<file path="src/rtl/sram_test_ctrl.sv">
// sram_test_ctrl: drives two SRAM macros from Wishbone or a pin scan chain.
// Define SRAM_CMP_EN to add the EXP compare register and sticky err flags.
module sram_test_ctrl #(
   parameter logic [31:0] BASE_ADR = 32'h3000_0000,
   parameter int          ADDR_W   = 8,
   parameter int          DATA_W   = 32
) (
   input  logic              clock,
   input  logic              resetn,
   input  logic [1:0]        in_select,
   input  logic              gpio_clk,
   input  logic              gpio_in,
   input  logic              gpio_scan,
   input  logic              gpio_sram_load,
   input  logic              global_csb,
   output logic              gpio_out,
   input  logic              wbs_stb_i,
   input  logic              wbs_cyc_i,
   input  logic              wbs_we_i,
   input  logic [3:0]        wbs_sel_i,
   input  logic [31:0]       wbs_adr_i,
   input  logic [31:0]       wbs_dat_i,
   output logic              wbs_ack_o,
   output logic [31:0]       wbs_dat_o,
`ifdef SRAM_CMP_EN
   output logic [1:0]        err,
`endif
   output logic [1:0]        sram_csb,
   output logic              sram_web,
   output logic [ADDR_W-1:0] sram_addr,
   output logic [DATA_W-1:0] sram_din,
   input  logic [DATA_W-1:0] sram_dout0,
   input  logic [DATA_W-1:0] sram_dout1
);

   localparam int PKT_W = ADDR_W + DATA_W + 2;

   typedef enum logic [1:0] {IDLE, ACCESS, CAPTURE} state_t;
   state_t state, state_n;

   logic [4:0]        sync_a, sync_b;
   logic              clk_q, load_q;
   logic              s_clk, s_in, s_scan, s_load, s_gcsb;
   logic              clk_rise, load_rise;
   logic [ADDR_W-1:0] ctrl_addr, op_addr;
   logic              ctrl_web, ctrl_sel;
   logic              op_web, op_sel, op_scan;
   logic [DATA_W-1:0] wdata, rdata, op_din, rd_word;
   logic [PKT_W-1:0]  pkt;
   logic              wb_hit, wb_wr;
   logic [1:0]        wb_off;
   logic [31:0]       ctrl_word, rd_mux;
   logic              wb_start, scan_start;
   logic              start, busy, cap;
   logic              unused_ok;

   assign {s_gcsb, s_load, s_scan, s_in, s_clk} = sync_b;
   assign clk_rise  = s_clk & ~clk_q;
   assign load_rise = s_load & ~load_q;
   assign gpio_out  = pkt[PKT_W-1];

   // ack gating keeps a held strobe from being acked twice in a row
   assign wb_hit = wbs_stb_i & wbs_cyc_i & ~wbs_ack_o
                 & (wbs_adr_i[31:4] == BASE_ADR[31:4]);
   assign wb_wr  = wb_hit & wbs_we_i;
   assign wb_off = wbs_adr_i[3:2];

   assign wb_start   = wb_wr & (wb_off == 2'd3)
                     & wbs_dat_i[0] & (in_select == 2'b10);
   assign scan_start = load_rise & ~s_gcsb
                     & (in_select == 2'b00);

   assign rd_word   = op_sel ? sram_dout1 : sram_dout0;
   assign cap       = (state == CAPTURE) & op_web;
   assign sram_addr = op_addr;
   assign sram_din  = op_din;
   assign unused_ok = &{1'b0, wbs_sel_i, wbs_adr_i[1:0]};

   always_comb begin
      ctrl_word             = '0;
      ctrl_word[ADDR_W-1:0] = ctrl_addr;
      ctrl_word[16]         = ctrl_web;
      ctrl_word[24]         = ctrl_sel;
   end

   always_comb begin
      rd_mux = '0;
      unique case (wb_off)
         2'd0: rd_mux = ctrl_word;
         2'd1: rd_mux = wdata;
         2'd2: rd_mux = rdata;
         2'd3: rd_mux = {31'b0, busy};
      endcase
   end

   always_ff @(posedge clock or negedge resetn) begin
      if (!resetn) state <= IDLE;
      else         state <= state_n;
   end

   always_comb begin
      state_n  = state;
      start    = 1'b0;
      busy     = 1'b0;
      sram_csb = 2'b11;
      sram_web = 1'b1;
      unique case (state)
         IDLE: begin
            if (wb_start | scan_start) begin
               start   = 1'b1;
               state_n = ACCESS;
            end
         end
         ACCESS: begin
            busy             = 1'b1;
            sram_csb[op_sel] = 1'b0;
            sram_web         = op_web;
            state_n          = CAPTURE;
         end
         CAPTURE: begin
            busy    = 1'b1;
            state_n = IDLE;
         end
         default: state_n = IDLE;
      endcase
   end

   always_ff @(posedge clock or negedge resetn) begin
      if (!resetn) begin
         sync_a <= '0;
         sync_b <= '0;
         clk_q  <= 1'b0;
         load_q <= 1'b0;
      end else begin
         sync_a <= {global_csb, gpio_sram_load,
                    gpio_scan, gpio_in, gpio_clk};
         sync_b <= sync_a;
         clk_q  <= s_clk;
         load_q <= s_load;
      end
   end

   always_ff @(posedge clock or negedge resetn) begin
      if (!resetn) begin
         wbs_ack_o <= 1'b0;
         wbs_dat_o <= '0;
         ctrl_addr <= '0;
         ctrl_web  <= 1'b0;
         ctrl_sel  <= 1'b0;
         wdata     <= '0;
      end else begin
         wbs_ack_o <= wb_hit;
         if (wb_hit & ~wbs_we_i) wbs_dat_o <= rd_mux;
         if (wb_wr & (wb_off == 2'd0)) begin
            ctrl_addr <= wbs_dat_i[ADDR_W-1:0];
            ctrl_web  <= wbs_dat_i[16];
            ctrl_sel  <= wbs_dat_i[24];
         end
         if (wb_wr & (wb_off == 2'd1)) wdata <= wbs_dat_i;
      end
   end

   always_ff @(posedge clock or negedge resetn) begin
      if (!resetn) begin
         op_addr <= '0;
         op_din  <= '0;
         op_web  <= 1'b0;
         op_sel  <= 1'b0;
         op_scan <= 1'b0;
         rdata   <= '0;
      end else begin
         if (start) begin
            op_scan <= scan_start;
            if (scan_start) begin
               op_sel  <= pkt[PKT_W-1];
               op_web  <= pkt[PKT_W-2];
               op_addr <= pkt[DATA_W +: ADDR_W];
               op_din  <= pkt[DATA_W-1:0];
            end else begin
               op_sel  <= ctrl_sel;
               op_web  <= ctrl_web;
               op_addr <= ctrl_addr;
               op_din  <= wdata;
            end
         end
         if (cap) rdata <= rd_word;
      end
   end

   // a scan-path read result takes priority over a coincident shift
   always_ff @(posedge clock or negedge resetn) begin
      if (!resetn)
         pkt <= '0;
      else if (cap & op_scan)
         pkt[DATA_W-1:0] <= rd_word;
      else if (clk_rise & s_scan)
         pkt <= {pkt[PKT_W-2:0], s_in};
   end

`ifdef SRAM_CMP_EN
   logic [DATA_W-1:0] exp_q;

   always_ff @(posedge clock or negedge resetn) begin
      if (!resetn) begin
         exp_q <= '0;
         err   <= 2'b00;
      end else begin
         if (wb_wr & (wb_off == 2'd2)) exp_q <= wbs_dat_i;
         if (wb_wr & (wb_off == 2'd3) & wbs_dat_i[1])
            err <= 2'b00;
         if (cap & (rd_word != exp_q)) err[op_sel] <= 1'b1;
      end
   end
`endif

endmodule

</file>
<file path="config.mk">
export PLATFORM = ihp-sg13g2
export DESIGN_NAME = sram_test_ctrl
export DESIGN_NICKNAME = d
export VERILOG_FILES = /design/src/rtl/sram_test_ctrl.sv
export SDC_FILE = /design/constraint.sdc
export NUM_CORES = 1
export LEC_CHECK = 0
export BUFFER_PORTS_ARGS = -buffer_cell sg13g2_buf_2
export CORE_UTILIZATION = 54
export DETAILED_ROUTE_END_ITERATION = 16
export PLACE_DENSITY_LB_ADDON = 0.1
export SLEW_MARGIN = 20
export SYNTH_ARGS = -nofsm -noshare
export SYNTH_HDL_FRONTEND = slang
export SYNTH_SLANG_ARGS = --single-unit
</file>
<file path="constraint.sdc">
create_clock -name clock -period 1.5 [get_ports clock]
set_input_delay 0.075 -clock clock [delete_from_list [all_inputs] [get_ports clock]]
set_output_delay 0.075 -clock clock [all_outputs]
set_load 0.01 [all_outputs]
</file>
Word-level counts from Yosys, hierarchy flattened
Index checks and enable logic that the tools add are counted.

Register bits after elaboration: 206. Input bits: 144. Output and inout port bits: 77. Logic and storage cells: 78.

Order comparisons: 2. Equal/unequal tests: 8. Muxes and demuxes: 17. Bitwise logic cells: 25. Reduce and logical (&&, ||, !) cells: 7.

Operator list (count): two-way mux 32 bit (4); one-hot mux 32 bit (4 select lines) (1); == test 28 x 26 -> 1 bit (second input constant) (1); AND 1 bit (17); == test 2 bit (second input constant) (4); two-way mux 8 bit (1); two-way mux 1 bit (7); zero test 2 bit (3); NOT 1 bit (6); == test 2 x 1 -> 1 bit (second input constant) (2); two-way mux 2 bit (2); one-hot mux 2 bit (2 select lines) (1); less-than comparator 1 x 2 -> 1 bit (second input constant) (1); != test 2 bit (second input constant) (1); NOT 2 bit (1); AND reduction 2 bit (1); nonzero test 2 bit (1); OR reduction 2 bit (1); demux 1 bit (select 1 bit) (1); greater-or-equal comparator 1 bit (second input constant) (1); logical AND 1 bit (1); OR 1 bit (1).

Depth between registers and ports, before layout
Gate-level depths: netlist (run 1).

Depth in word-level cells: 10. Depth in mapped cells: 8. Depth with buffers taken out: 5.

Worst setup path before layout (run 1)
No wires, ideal clock.

Kind: reg2reg. Start: register wbs_ack_o. End: register wdata[10]. Library setup time: 118 ps. Arrival time: 975 ps. Required time: 1382 ps. Setup slack: 407 ps. Cell stages (with the launch flop): 8. Path buffers: 2. Period minus slack after synthesis: 1093 ps. Cells stage by stage: dfrbpq_1 -> nor2_1 -> nand4_1 -> nor3_2 -> nand4_1 -> buf_4 -> buf_8 -> mux2_1.

Longest elaborated chain between the ends: 5.

RTL lines: from (decl) (RTL line 23) `output logic wbs_ack_o,`; from (signal assigned) (RTL line 152) `wbs_ack_o <= wb_hit;`; NOT 1 bit (RTL line 63) `assign wb_hit = wbs_stb_i & wbs_cyc_i & ~wbs_ack_o`; AND 1 bit (RTL line 63); AND 1 bit (RTL line 64) `& (wbs_adr_i[31:4] == BASE_ADR[31:4]);`; named net wb_hit (RTL line 50) `logic wb_hit, wb_wr;`; AND 1 bit (RTL line 65) `assign wb_wr = wb_hit & wbs_we_i;`; AND 1 bit (RTL line 159) `if (wb_wr & (wb_off == 2'd1)) wdata <= wbs_dat_i;`; to (signal assigned) (RTL line 159); to (decl) (RTL line 48) `logic [DATA_W-1:0] wdata, rdata, op_din, rd_word;`.

The timed path passes the listed nets, and every way through them passes these cells. A chain may end at the register's enable or synchronous reset.

Worst setup path after layout (run 1)
Start: register sync_b[4]. End: register op_din[20], in the netlist sram_din[20].

Longest elaborated chain between the ends: 6. Elaborated cells between the ends (all ways): 7. Classes of those cells: 3 x mux; 4 x bitwise.

RTL lines: from (decl) (RTL line 41) `logic [4:0] sync_a, sync_b;`; from (signal assigned) (RTL line 137) `sync_b <= sync_a;`; NOT 1 bit * (RTL line 70) `assign scan_start = load_rise & ~s_gcsb`; AND 1 bit * (RTL line 70); AND 1 bit * (RTL line 71) `& (in_select == 2'b00);`; OR 1 bit (RTL line 109) `if (wb_start | scan_start) begin`; two-way mux 1 bit (RTL line 109); two-way mux 1 bit (RTL line 107) `unique case (state)`; to (signal assigned) (RTL line 178) `op_din <= pkt[DATA_W-1:0];`; to (signal assigned) (RTL line 183) `op_din <= wdata;`; to (decl) (RTL line 48).

Every way passes the cells marked *; elsewhere a longest branch is shown, timed or not.

==> results of run 1 <==
-- routing by layer --
metal | track usage | vias to the layer above | routed length [um]
Metal5 | 0 | - | 13
Metal1 | - | 3616 | -
Metal3 | 0.171 | 106 | 16400
Metal2 | 0.258 | 3200 | 19100
Metal4 | 0.000695 | 8 | 553
-- cell usage after synthesis --
master	instances
sg13g2_nand2b_1	2
sg13g2_and2_1	2
sg13g2_nor3_1	2
sg13g2_nand4_1	4
sg13g2_nor2_1	37
sg13g2_inv_1	4
sg13g2_nor4_2	3
sg13g2_dfrbpq_1	206
sg13g2_or4_1	2
sg13g2_mux2_1	178
sg13g2_buf_8	3
sg13g2_mux4_1	1
sg13g2_nor4_1	4
sg13g2_buf_2	2
sg13g2_nor2b_1	34
sg13g2_nand3b_1	1
sg13g2_buf_1	46
sg13g2_a21o_1	1
sg13g2_or2_1	1
sg13g2_nand2_1	68
sg13g2_a22oi_1	31
sg13g2_nor3_2	1
sg13g2_and3_1	1
sg13g2_o21ai_1	63
sg13g2_a21oi_1	65
sg13g2_buf_4	6
-- worst max-delay path, stage by stage (launching register included) --
cell and delay (ps):
sg13g2_dfrbpq_1 170, sg13g2_nor4_1 130, sg13g2_nand2_1 180, sg13g2_nor3_1 190, sg13g2_a21oi_1 100, sg13g2_buf_4 140
sg13g2_buf_2 160, sg13g2_mux2_1 170
-- worst min-delay path by stage --
stage	slack, ps	end
CTS	20	pkt[4]$_DFFE_PN0P_
global route	30	pkt[28]$_DFFE_PN0P_
global placement	170	sync_a[4]$_DFF_PN0_
floorplan	110	sync_a[0]$_DFF_PN0_
finish	30	pkt[29]$_DFFE_PN0P_
detailed placement	170	sync_a[4]$_DFF_PN0_
-- metrics by stage --
step	hold slack, ps	utilization	total power, mW	worst slack (ps)
after global routing	25.1	0.698	13.1	45.2
after detailed placement	167	0.630	8.30	98.0
after CTS	15.6	0.698	12.8	144
final	32.2	0.698	12.8	131
after floorplan	107	-	7.92	407
after global placement	167	0.630	8.27	158
-- flip-flops by register name, indices dropped and copies added, names as in the netlist --
signal and flops:
pkt 42, rdata 32, sram_din 32, wbs_dat_o 32, wdata 32, ctrl_addr 8, sram_addr 8, sync_a 5
sync_b 5, state 2, clk_q 1, ctrl_sel 1, ctrl_web 1, load_q 1, op_scan 1, op_sel 1
op_web 1, wbs_ack_o 1
-- kinds of logic after synthesis --
group	Yosys count	share of synthesized area
multiplexers	179	0.195
AND/OR/NAND/NOR	162	0.0810
AO/OA/AOI/OAI	160	0.0901
flip-flops	206	0.602
buffers and inverters	61	0.0317
-- final cells by class --
cell class                 count  area (um2)
timing repair buffer         382        3660
clock buffer                  33        1390
fill                        1350        9240
multi-input combinational    501        6140
clock inverter                 1        7.26
inverter                       4        21.8
sequential                   206       10100
-- placed cells by master, fill, tap and decap left out --
cell                  count
sg13g2_or4_1              2
sg13g2_buf_2            231
sg13g2_a22oi_1           31
sg13g2_dlygate4sd3_1     40
sg13g2_buf_16            28
sg13g2_nor4_1             4
sg13g2_nand2b_1           2
sg13g2_a21oi_1           65
sg13g2_buf_4              6
sg13g2_nor3_1             2
sg13g2_nor2_1            37
sg13g2_inv_1              4
sg13g2_or2_1              1
sg13g2_mux4_1             1
sg13g2_o21ai_1           63
sg13g2_inv_2              1
sg13g2_and3_1             1
sg13g2_nand4_1            4
sg13g2_nor2b_1           34
sg13g2_dfrbpq_1         206
sg13g2_nand3b_1           1
sg13g2_nor3_2             1
sg13g2_a21o_1             1
sg13g2_buf_1            101
sg13g2_buf_8              9
sg13g2_nand2_1           68
sg13g2_nor4_2             3
sg13g2_mux2_1           178
sg13g2_and2_1             2
-- power by group through the flow --
| stage | Combinational, mW | Clock, mW | Sequential [mW] |
|---|---|---|---|
| after floorplan | 0.289 | 0 | 7.63 |
| after global placement | 0.598 | 0 | 7.67 |
| after detailed placement | 0.620 | 0 | 7.68 |
| after CTS | 0.688 | 4.53 | 7.62 |
| after global routing | 0.741 | 4.72 | 7.64 |
| final | 0.685 | 4.50 | 7.62 |
==> run summary, run 1 <==
The via count of the first global-routing pass came out at 7,594. Across the run, the number of max-cap violations was 0. Counting flops and latches in the post-synthesis netlist gives 206. The run gives 40 as the hold buffer count at cts.

The tools report the total congestion overflow after global routing as 0. Count of synthesis-stage warnings from yosys: 1. The count of endpoints failing hold in the final timing report is 0, and the data required time of the critical path is 1680 ps. The starting density of the core is 0.549, and the switching power total is 1.98 mW.

Data arrival at the endpoint of the critical path: 1550 ps. The class of the tightest hold or removal check was in -> reg. The initialized floorplan defines 46 standard-cell rows. The number of antenna diodes in the final layout is 0.

The logs give 0.602 for the sequential area share after synthesis and 0 for the number of antenna violations at the first check in global routing. The tools report the global-route wire length before repair as 54,600 um. The reg-to-reg critical path startpoint is sync_b[4]$_DFF_PN0_. Setup violations remaining at the end of the flow were counted as 0. During tapcell insertion the tool placed 0 well taps. For this design the ratio of total power to cell area is 601 nW/um2. The slew of the pin with the lowest slew margin is 583 ps, and the residual DRC count is 0. Buffers placed on the I/O ports in this run total 214. In the synthesized netlist, the number of instances is 768.

The via density per instance is 6.15, and the setup TNS is 0 ps. The worst setup path is launched from a register. STA classifies the critical path endpoint as a register. The die footprint came out at 44,600 um2. The violation count after the first detailed-route iteration is 377, and the detailed-route wire length per cell is 32.0 um. By area the synthesized netlist is led by sg13g2_dfrbpq_1, sg13g2_mux2_1, sg13g2_a21oi_1, sg13g2_o21ai_1, sg13g2_nand2_1. The floorplan step set the die width to 211 um. The share of post-route cells with drive strength above 1 is 0.248, and the total CTS buffers is 31.

Setup repair after global routing left no endpoint under its margin. Number of distinct library cells after synthesis: 26. The total vias in the final route is 6,930. The run finished with clean final reports. Total nets after synthesis: 912. The critical path ends at sram_din[20]$_DFFE_PN0P_. Placed wire-length estimate: 28,300 um. Counting along the longest clock path gives a buffer depth of 3.

For this design the static power due to leakage is 753 nW. The cell area that synthesis handed to floorplanning was 16,800 um2. The area of all placed cells without fillers was 21,300 um2. In this run the most critical hold path is launched from sram_dout1[29].

The tools report the clock share of power as 0.351. The global routing usage summed across all routing layers came out at 0.105. Routability-driven placement finished with a final weighted congestion of 0.603. Across the VDD grid, the largest voltage drop is 6390 uV. The synthesis-to-finish area growth was 27.1%; the average instance area after synthesis was 21.8 um2. The synthesized design spends more area on one cell type than any other, namely sg13g2_dfrbpq_1.

The pre-antenna-repair detailed-routing pass consisted of 4 iterations. The worst register-to-register path ends at sram_din[20]$_DFFE_PN0P_. Counting I/O delays and the setup requirement, the final critical path takes 1370 ps. The number of nets still failing antenna checks after routing was 0; the internal reg-to-reg setup slack was 130 ps.

The critical path is of the reg -> reg type. The worst-case headroom to the max-slew limit was 0.767; the area fraction of the dominant cell type after synthesis was 0.602. After the last flow step, the layout net total stands at 1,270. Between clock sinks in the finished design, the worst skew comes to 6.99 ps.

For the sequential cell fraction of total power, the log shows 0.595. Counting instances, the worst hold path has a depth of 3. The top fanout value on the critical path was 8; the number of clock sinks seen by CTS was 206.

TritonCTS built the clock tree. The die outline height works out to 211 um. The number of max-fanout violations in the final report is 0. Based on the critical path, the design can be clocked at up to 0.730 GHz.

The logs give 30,500 um2 for the core area and 0.054 for the relative contribution of combinational cells to total power. After clock tree synthesis, the clock-pin slew on the worst setup and hold paths is 30 ps. The internal portion of the total power is 10.8 mW. In this run the worst setup path begins at sync_b[4]$_DFF_PN0_. The tools report the number of I/O pins as 221. The switching part of the total was 0.154. The number of cells on the worst reg-to-reg path was 7. The tools report the cell chosen for the clock root as sg13g2_buf_8. For this run, the number of standard cells in the final layout without fillers is 1,127. The tools report the max-slew violation count as 0. Once the clock tree was built, the setup fixing pass inserted 0 buffers. The insertion delay to the later sink of the worst-skew pair was 300 ps. Counting tap cells, the placed design contains a total of 1,053 instances.

The final critical-path share of the clock period was 0.913. For the total routed wirelength, the log shows 36,100 um. The number of instances resized during post-cts repair is 0, and the post-placement cell area is 19,300 um2. The H-tree was split into 2 levels. Entering global routing, the biggest net connects 9 pins.
(Power assumes the default switching activity.)
==> inputs of run 2 (changes only) <==
ABC_AREA = 1   (was default)
CORE_UTILIZATION = 55   (was 54)
==> run 2 against run 1 <==
Clock-buffer cell count unchanged. Sequential power up 2.8%. Flip-flop and latch count unchanged. Utilization down 0.42 points. Cell count up 23%. Area after synthesis up 7.1%. Sequential share of layout area down 1.8 points. Critical path type unchanged. Critical endpoint is now sram_din[13]$_DFFE_PN0P_.
==> run summary, run 2 <==
The flow ran to the end, and the final reports show no timing, DRC or antenna violations. In the layout the commonest cells are sg13g2_nand2_1, sg13g2_buf_2, sg13g2_dfrbpq_1, sg13g2_buf_1, sg13g2_o21ai_1. The run gives 31 (unchanged) as the total CTS buffers. Class of the tightest hold or removal check: in -> reg. The number of flip-flops under the largest register name works out to 42 (unchanged). The number of tap cells inserted was 0 (unchanged). The cell sitting at the root of the clock tree is a sg13g2_buf_8. The max-slew violation count was 0 (unchanged). The register area is 10,100 um2 (unchanged). In the synthesized netlist, the cells that appear most often are sg13g2_nand2_1, sg13g2_dfrbpq_1, sg13g2_o21ai_1, sg13g2_mux2_1, sg13g2_nand3_1. The slew of the pin with the lowest slew margin was 372 ps (-211 ps); the number of instances on the worst hold path was 4 (+1).

For the deepest level of the CTS H-tree, the log shows 2 (unchanged). The kind of capture point of the worst setup path is a register. Count of buffers inserted at the top-level ports: 214 (unchanged).

The count of synthesis-stage warnings from yosys is 1 (unchanged), and the setup TNS is 0 ps (unchanged). The Metal2 wire length is 20,200 um (+5.6%). The number of max-fanout violations in the final report was 0 (unchanged); the starting density of the core was 0.561 (+0.0125).

The area fraction of the dominant cell type after synthesis was 0.562 (-0.0398). The global-route wire length before repair is 58,900 um (+7.9%), and the clock input transition at the sequential cells of the worst setup and hold paths is 30 ps (about the same). The die outline height was 216 um (+2.1%); the internal reg-to-reg setup slack was 160 ps (+30 ps). The endpoint of the most critical register-to-register path is sram_din[13]$_DFFE_PN0P_.

For the number of buffers on the longest clock path, the log shows 3 (unchanged). The worst hold path terminates at op_scan$_DFFE_PN0P_. The residual DRC count is 0 (unchanged). The run gives 1,533 (+21%) as the net total in the final layout. The tools report the data required time of the critical path as 1680 ps (about the same). Most frequent standard cell in the layout excluding fill and tap cells: sg13g2_nand2_1. The via density per instance is 5.74 (-6.7%).

Hold path startpoint: in_select[1]. The average instance area after synthesis is 17.5 um2 (-20%). Relative to the synthesized area, the layout overhead comes to 23.6%.

For the clock skew, the log shows 7.61 ps (+0.624 ps). The filler cell count in the final layout came out at 1,503 (+11%). The run gives 47 (+2.2%) as the placement row count.

The top fanout value on the critical path came out at 8 (unchanged). For the routability congestion estimate from global placement, the log shows 0.559 (-7.2%). The number of nets still failing antenna checks after routing is 0 (unchanged), and the static leakage is 767 nW (+1.8%). The commonest register cell after synthesis is sg13g2_dfrbpq_1. The Metal4 layer wire length in the routed design was 674 um (+22%); the minimum period implied by the final worst setup slack was 1340 ps (-25.5 ps). The share of post-route cells with drive strength above 1 was 0.224 (-0.0231). The tools report the number of max-cap violations as 0 (unchanged).

The maximum achievable frequency was 0.744 GHz (+1.9%). The count of endpoints failing hold in the final timing report was 0 (unchanged). The number of antenna violations at the first check in global routing was 0 (unchanged). For the largest net degree at the start of global routing, the log shows 9 (unchanged). The minimum hold slack came out at 32.6 ps (+0.455 ps). The total nets after synthesis came out at 1,172 (+29%). Maximum ir drop on the vdd rail: 13,200 uV (+110%).

For the number of I/O pins, the log shows 221 (unchanged). The startpoint identified for the worst register-to-register timing path is wbs_ack_o$_DFF_PN0_. For the via count of the first global-routing pass, the log shows 8,442 (+11%). The run gives 0.562 (-0.0398) as the sequential area share after synthesis. The tools report the number of search-and-repair iterations in the first detailed-routing pass as 4 (unchanged).

By area the synthesized netlist is led by sg13g2_dfrbpq_1, sg13g2_nand2_1, sg13g2_mux2_1, sg13g2_o21ai_1, sg13g2_nand3_1. For the cell count after synthesis, the log shows 1,028 (+34%). The placed wire-length estimate came out at 31,100 um (+10%). The most common cell in the synthesized netlist is sg13g2_nand2_1. Insertion delay to the later sink of the worst-skew pair: 300 ps (about the same). The run gives 17,900 um2 (+7.1%) as the area of the mapped netlist. The number of cells on the worst reg-to-reg path works out to 11 (+4). The number of distinct library cells after synthesis came out at 27 (+3.8%). The run gives 0 (unchanged) as the total setup violations reported at the end of the flow. The total power density per cell area works out to 587 nW/um2 (-2.4%). The final cell utilization of the core was 0.693 (-0.00416); the detailed-route wire length per cell was 28.1 um (-12%).

The die footprint was 46,500 um2 (+4.3%). The non-filler instance count after layout was 1,390 (+23%). Number of storage elements in the synthesis netlist: 206 (unchanged). The core area came out at 32,000 um2 (+4.7%). The logs give 1,319 (+25%) for the placed instance count and 18,200 um (+11%) for the total length of routed Metal3 wires. The cell accounting for the most synthesized area is sg13g2_dfrbpq_1.

The number of antenna repair diodes is 0 (unchanged). The startpoint type of the worst setup path is a register. The total vias in the final route came out at 7,978 (+15%). The register bank with the most flops was pkt. The width of the die was 216 um (+2.1%); the total congestion overflow after global routing was 0 (unchanged). The final critical-path share of the clock period is 0.896 (-0.0170), and the worst-case headroom to the max-slew limit is 0.851 (+0.0841). The total routed wirelength was 39,100 um (+8.3%).

TritonCTS built the clock tree. The logs give 1530 ps (-20 ps) for the data arrival at the endpoint of the critical path and 206 (unchanged) for the number of clock sinks seen by CTS. For the global routing usage summed across all routing layers, the log shows 0.110 (+0.00445). The worst setup path is of the reg -> reg kind.

The violation count after the first detailed-route iteration was 383 (+1.6%). The tools report the area occupied by multi-input gates as 6580 um2 (+7.2%).
-- run 2: changes by cell type after synthesis, sizes merged, moves of 9 or more --
cell / previous run / this run
nand3: 0 / 83
nor2: 37 / 52
a22oi: 31 / 22
nor2b: 34 / 2
a221oi: 0 / 9
a21oi: 65 / 3
nand2: 68 / 310
inv: 4 / 72
o21ai: 63 / 102
mux2: 178 / 86
-- run 2: report_power, final --
part	internal, mW	switching [mW]	total (mW)
clock	2.94	1.57	4.51
sequential	7.71	0.117	7.83
combinational	0.324	0.346	0.670
-- run 2: area by class of cell --
cell class / instances / share of cell area
clock buffers: 33 / 0.0626
repair buffers: 393 / 0.167
flip-flops and latches: 206 / 0.455
inverters: 72 / 0.0181
multi-input cells: 685 / 0.297
clock inverters: 1 / 0.000327
-- run 2: worst max path at each step --
stage          slack (ps)           startpoint                  endpoint
6_report              160  wbs_ack_o$_DFF_PN0_  sram_din[13]$_DFFE_PN0P_
5_1_grt               -10  wbs_ack_o$_DFF_PN0_     wdata[18]$_DFFE_PN0P_
4_1_cts                40  wbs_ack_o$_DFF_PN0_     wdata[18]$_DFFE_PN0P_
3_5_place_dp           50  wbs_ack_o$_DFF_PN0_     wdata[18]$_DFFE_PN0P_
3_3_place_gp          110  wbs_ack_o$_DFF_PN0_     wdata[14]$_DFFE_PN0P_
2_1_floorplan         420  wbs_ack_o$_DFF_PN0_     wdata[19]$_DFFE_PN0P_
-- run 2: kinds of logic (layout without fill, tap and decap cells) --
kind of cell,count (synthesis),in the layout,share of synthesized area
and+or+nand+nor,463,463,0.206
muxes,86,86,0.0870
buffers and inverters,137,499,0.0714
DFF,206,206,0.562
AOI/OAI and AO/OA,136,136,0.0737
-- run 2: worst max-delay path: stages (launching register included) --
cell	delay, ps
sg13g2_dfrbpq_1	190
sg13g2_nor2_1	70
sg13g2_nand2_1	60
sg13g2_nor2_1	50
sg13g2_nand2_1	60
sg13g2_nor2_2	80
sg13g2_nand3_1	80
sg13g2_nand2_1	60
sg13g2_buf_1	160
sg13g2_buf_1	220
sg13g2_nand3_1	140
sg13g2_nand2_1	60
-- run 2: repair_timing --
item	4_1_cts	5_1_grt
hold endpoints to repair	44	0
endpoints found under the setup margin	0	32
hold buffers	36	0
gates resized for setup	0	5
setup buffers	0	1
-- run 2: per-stage QoR --
stage / setup slack (ps) / power (mW) / area [um2]
2_1_floorplan: 424 / 8.13 / 17900
3_3_place_gp: 108 / 8.48 / 20200
3_5_place_dp: 54.0 / 8.50 / 20200
4_1_cts: 41.9 / 13.0 / 22100
5_1_grt: -11.7 / 13.3 / 22200
6_report: 157 / 13.0 / 22200
-- run 2: metal layers --
| metal | GRT usage | vias to the layer above | part of all wire |
|---|---|---|---|
| Metal5 | 0 | - | 0 |
| Metal4 | 0 | 0 | 0.017 |
| Metal3 | 0.188 | 93 | 0.47 |
| Metal2 | 0.258 | 3599 | 0.52 |
| Metal1 | - | 4286 | - |
==> inputs of run 3 (changes only) <==
CORE_ASPECT_RATIO = 0.5   (was default)
==> run 3 against run 2 <==
Flip-flop and latch count unchanged. Via count increased by 2.1%. Hold slack improved by 0.66 ps. Final area increased by 0.32%. Sequential power about the same. First-iteration DRC count increased by 12%. Largest cell class unchanged. Global-route usage decreased by 0.31 points. Sequential share of layout area decreased by 0.14 points. Combinational power increased by 1%. Largest power group unchanged.
==> run summary, run 3 (synthesized netlist as in run 2, its figures left out) <==
The flow ran to the end, and the final reports show no timing, DRC or antenna violations. The critical path start-end classification is reg -> reg. TritonCTS built the clock tree. Final critical-path share of the clock period: 0.908 (+0.0124). The deepest level of the CTS H-tree is 2 (unchanged). The total power density per cell area is 585 nW/um2 (-0.19%).

Residual DRC count: 0 (unchanged). The signal on the critical path passes through nor4_1, nand3b_1, nor2_2, nand3_1, buf_1, o21ai_1. The number of antenna repair diodes was 0 (unchanged); the number of buffers on the longest clock path was 3 (unchanged).

The largest net degree at the start of global routing is 9 (unchanged), and the width of the die is 290 um (+35%). The run gives 0.278 (+0.0198) as the Metal2 usage in global routing. Among cell families on the critical path, the largest total delay comes from simple AND/OR/NAND/NOR gates. The placement row count was 33 (-30%).

The clock input transition at the sequential cells of the worst setup and hold paths was 30 ps (about the same); the via count of the first global-routing pass was 8,593 (+1.8%). The global routing usage summed across all routing layers was 0.107 (-0.00312). The number of tap cells inserted came out at 0 (unchanged). The top fanout value on the critical path is 8 (unchanged), and the total CTS buffers is 31 (unchanged).

The total vias in the final route is 8,147 (+2.1%), and the total setup violations reported at the end of the flow is 0 (unchanged). STA classifies the critical path endpoint as a register. The number of max-cap violations came out at 0 (unchanged).

The number of flip-flops under the largest register name was 42 (unchanged); the slew of the pin with the lowest slew margin was 412 ps (+39.4 ps). For the data required time of the critical path, the log shows 1660 ps (-20 ps). The max-slew violation count is 0 (unchanged), and the insertion delay to the later sink of the worst-skew pair is 300 ps (about the same). Detailed-route wire length per cell: 28.1 um (about the same). In the layout the commonest cells are sg13g2_nand2_1, sg13g2_buf_2, sg13g2_dfrbpq_1, sg13g2_o21ai_1, sg13g2_buf_1. Static leakage: 759 nW (-0.98%). The tree is rooted in a sg13g2_buf_8.

The share of post-route cells with drive strength above 1 came out at 0.234 (+0.00952). The worst-case headroom to the max-slew limit was 0.836 (-0.0157). The path class of the tightest hold or removal check is in -> reg. The global-route wire length before repair is 59,900 um (+1.6%), and the worst stage delay on the critical path is 250 ps (+30 ps).

The run gives 5 (+1) as the number of search-and-repair iterations in the first detailed-routing pass. The run gives 1,389 (-0.072%) as the non-filler instance count after layout. Ranked by flip-flop count, first place goes to pkt. Compared with the post-synthesis result, the final layout area differs by 24.0%. The tools report the total congestion overflow after global routing as 0 (unchanged).

Violation count after the first detailed-route iteration: 429 (+12%). The logs give 13.0 mW (+0.13%) for the power after layout and 0 ps (unchanged) for the setup TNS. The most used routing layer was Metal2.

The total routed wirelength came out at 39,000 um (about the same). The run gives 0.163 (-0.0249) as the fraction of Metal3 tracks used by global routing. The count of buffers inserted at the top-level ports was 214 (unchanged); the die footprint was 47,300 um2 (+1.7%). Setup repair after global routing left no endpoint under its margin.

The logs give 31,800 um2 (-0.58%) for the core area and 0 (unchanged) for the number of nets still failing antenna checks after routing. The run gives 0.564 (+0.00327) as the starting density of the core. The number of max-fanout violations in the final report was 0 (unchanged). The logs give 1,443 (-4.0%) for the filler cell count in the final layout and 1520 ps (about the same) for the data arrival at the endpoint of the critical path. The number of I/O pins was 221 (unchanged). The number of antenna violations at the first check in global routing was 0 (unchanged); the Metal4 track demand over resource was 0 (unchanged). The routability congestion estimate from global placement was 0.516 (-7.7%).

The logs give 9.17 ps (+1.56 ps) for the clock skew and 1,532 (-0.065%) for the net total in the final layout. The minimum period implied by the final worst setup slack is 1360 ps (+18.6 ps). Via density per instance: 5.87 (+2.2%). Startpoint type of the worst setup path: a register. The tools report the maximum achievable frequency as 0.734 GHz (-1.4%). The library cell used most frequently in the layout, excluding fill and tap cells, is sg13g2_nand2_1. The placed instance count was 1,318 (-0.076%); the number of clock sinks seen by CTS was 206 (unchanged).

For the placed wire-length estimate, the log shows 30,400 um (-2.2%). The count of endpoints failing hold in the final timing report is 0 (unchanged), and the worst path buffer plus inverter count is 1 (-1). The die outline height came out at 163 um (-25%). On the critical path, the stage with the largest delay is an instance of sg13g2_nand3_1. The run gives 15,000 uV (+13%) as the maximum ir drop on the vdd rail.
-- run 3: path summary, 6_finish.rpt --
path | from | end | slack, ps | cells past startpoint
worst max register to register | wbs_ack_o$_DFF_PN0_ | ctrl_addr[6]$_DFFE_PN0P_ | 140 | 6
max in group asynchronous | resetn | wdata[19]$_DFFE_PN0P_ | 900 | 3
worst min-delay path | in_select[1] | op_scan$_DFFE_PN0P_ | 30 | 4
worst min register to register | sync_a[1]$_DFF_PN0_ | sync_b[1]$_DFF_PN0_ | 190 | 0
worst max-delay path | wbs_ack_o$_DFF_PN0_ | ctrl_addr[6]$_DFFE_PN0P_ | 140 | 6
min in group asynchronous | resetn | rdata[22]$_DFFE_PN0P_ | 140 | 2
-- run 3: worst register-to-register path, stage by stage, from the launching register on --
cell,delay (ps)
sg13g2_dfrbpq_1,200
sg13g2_nor4_1,170
sg13g2_nand3b_1,130
sg13g2_nor2_2,140
sg13g2_nand3_1,250
sg13g2_buf_1,210
sg13g2_o21ai_1,120
-- run 3: final cells by class --
type / instances / area (um2) / area share
flip-flops and latches: 206 / 10100 / 0.454
multi-input cells: 685 / 6570 / 0.296
repair buffers: 392 / 3780 / 0.170
clock buffers: 33 / 1390 / 0.0624
inverters: 72 / 401 / 0.0180
clock inverters: 1 / 7.26 / 0.000326
-- run 3: routing by layer --
metal   share of wire  wire length, um
Metal2           0.56            21800
Metal3           0.42            16400
Metal4          0.020              798
Metal5        0.00013                5
-- run 3: report_power, final --
group	internal [mW]	switching [mW]
Clock	2.94	1.58
Sequential	7.71	0.115
Combinational	0.325	0.355
-- run 3: per-stage QoR --
| stage | instance area, um2 | worst slack, ps | hold slack (ps) | util |
|---|---|---|---|---|
| floorplan | 17900 | 424 | 107 | - |
| CTS | 22200 | 70.9 | 14.8 | 0.699 |
| global placement | 20200 | 98.2 | 167 | 0.637 |
| finish | 22200 | 138 | 33.3 | 0.700 |
| detailed placement | 20200 | 66.0 | 166 | 0.637 |
| global route | 22200 | 1.16 | 24.4 | 0.700 |
-- run 3: timing repair --
| item | CTS | global route |
|---|---|---|
| endpoints found under the setup margin | 0 | 30 |
| hold buffers | 36 | 0 |
| setup buffers | 0 | 1 |
| hold endpoints to repair | 45 | 0 |
| resized for setup | 0 | 1 |
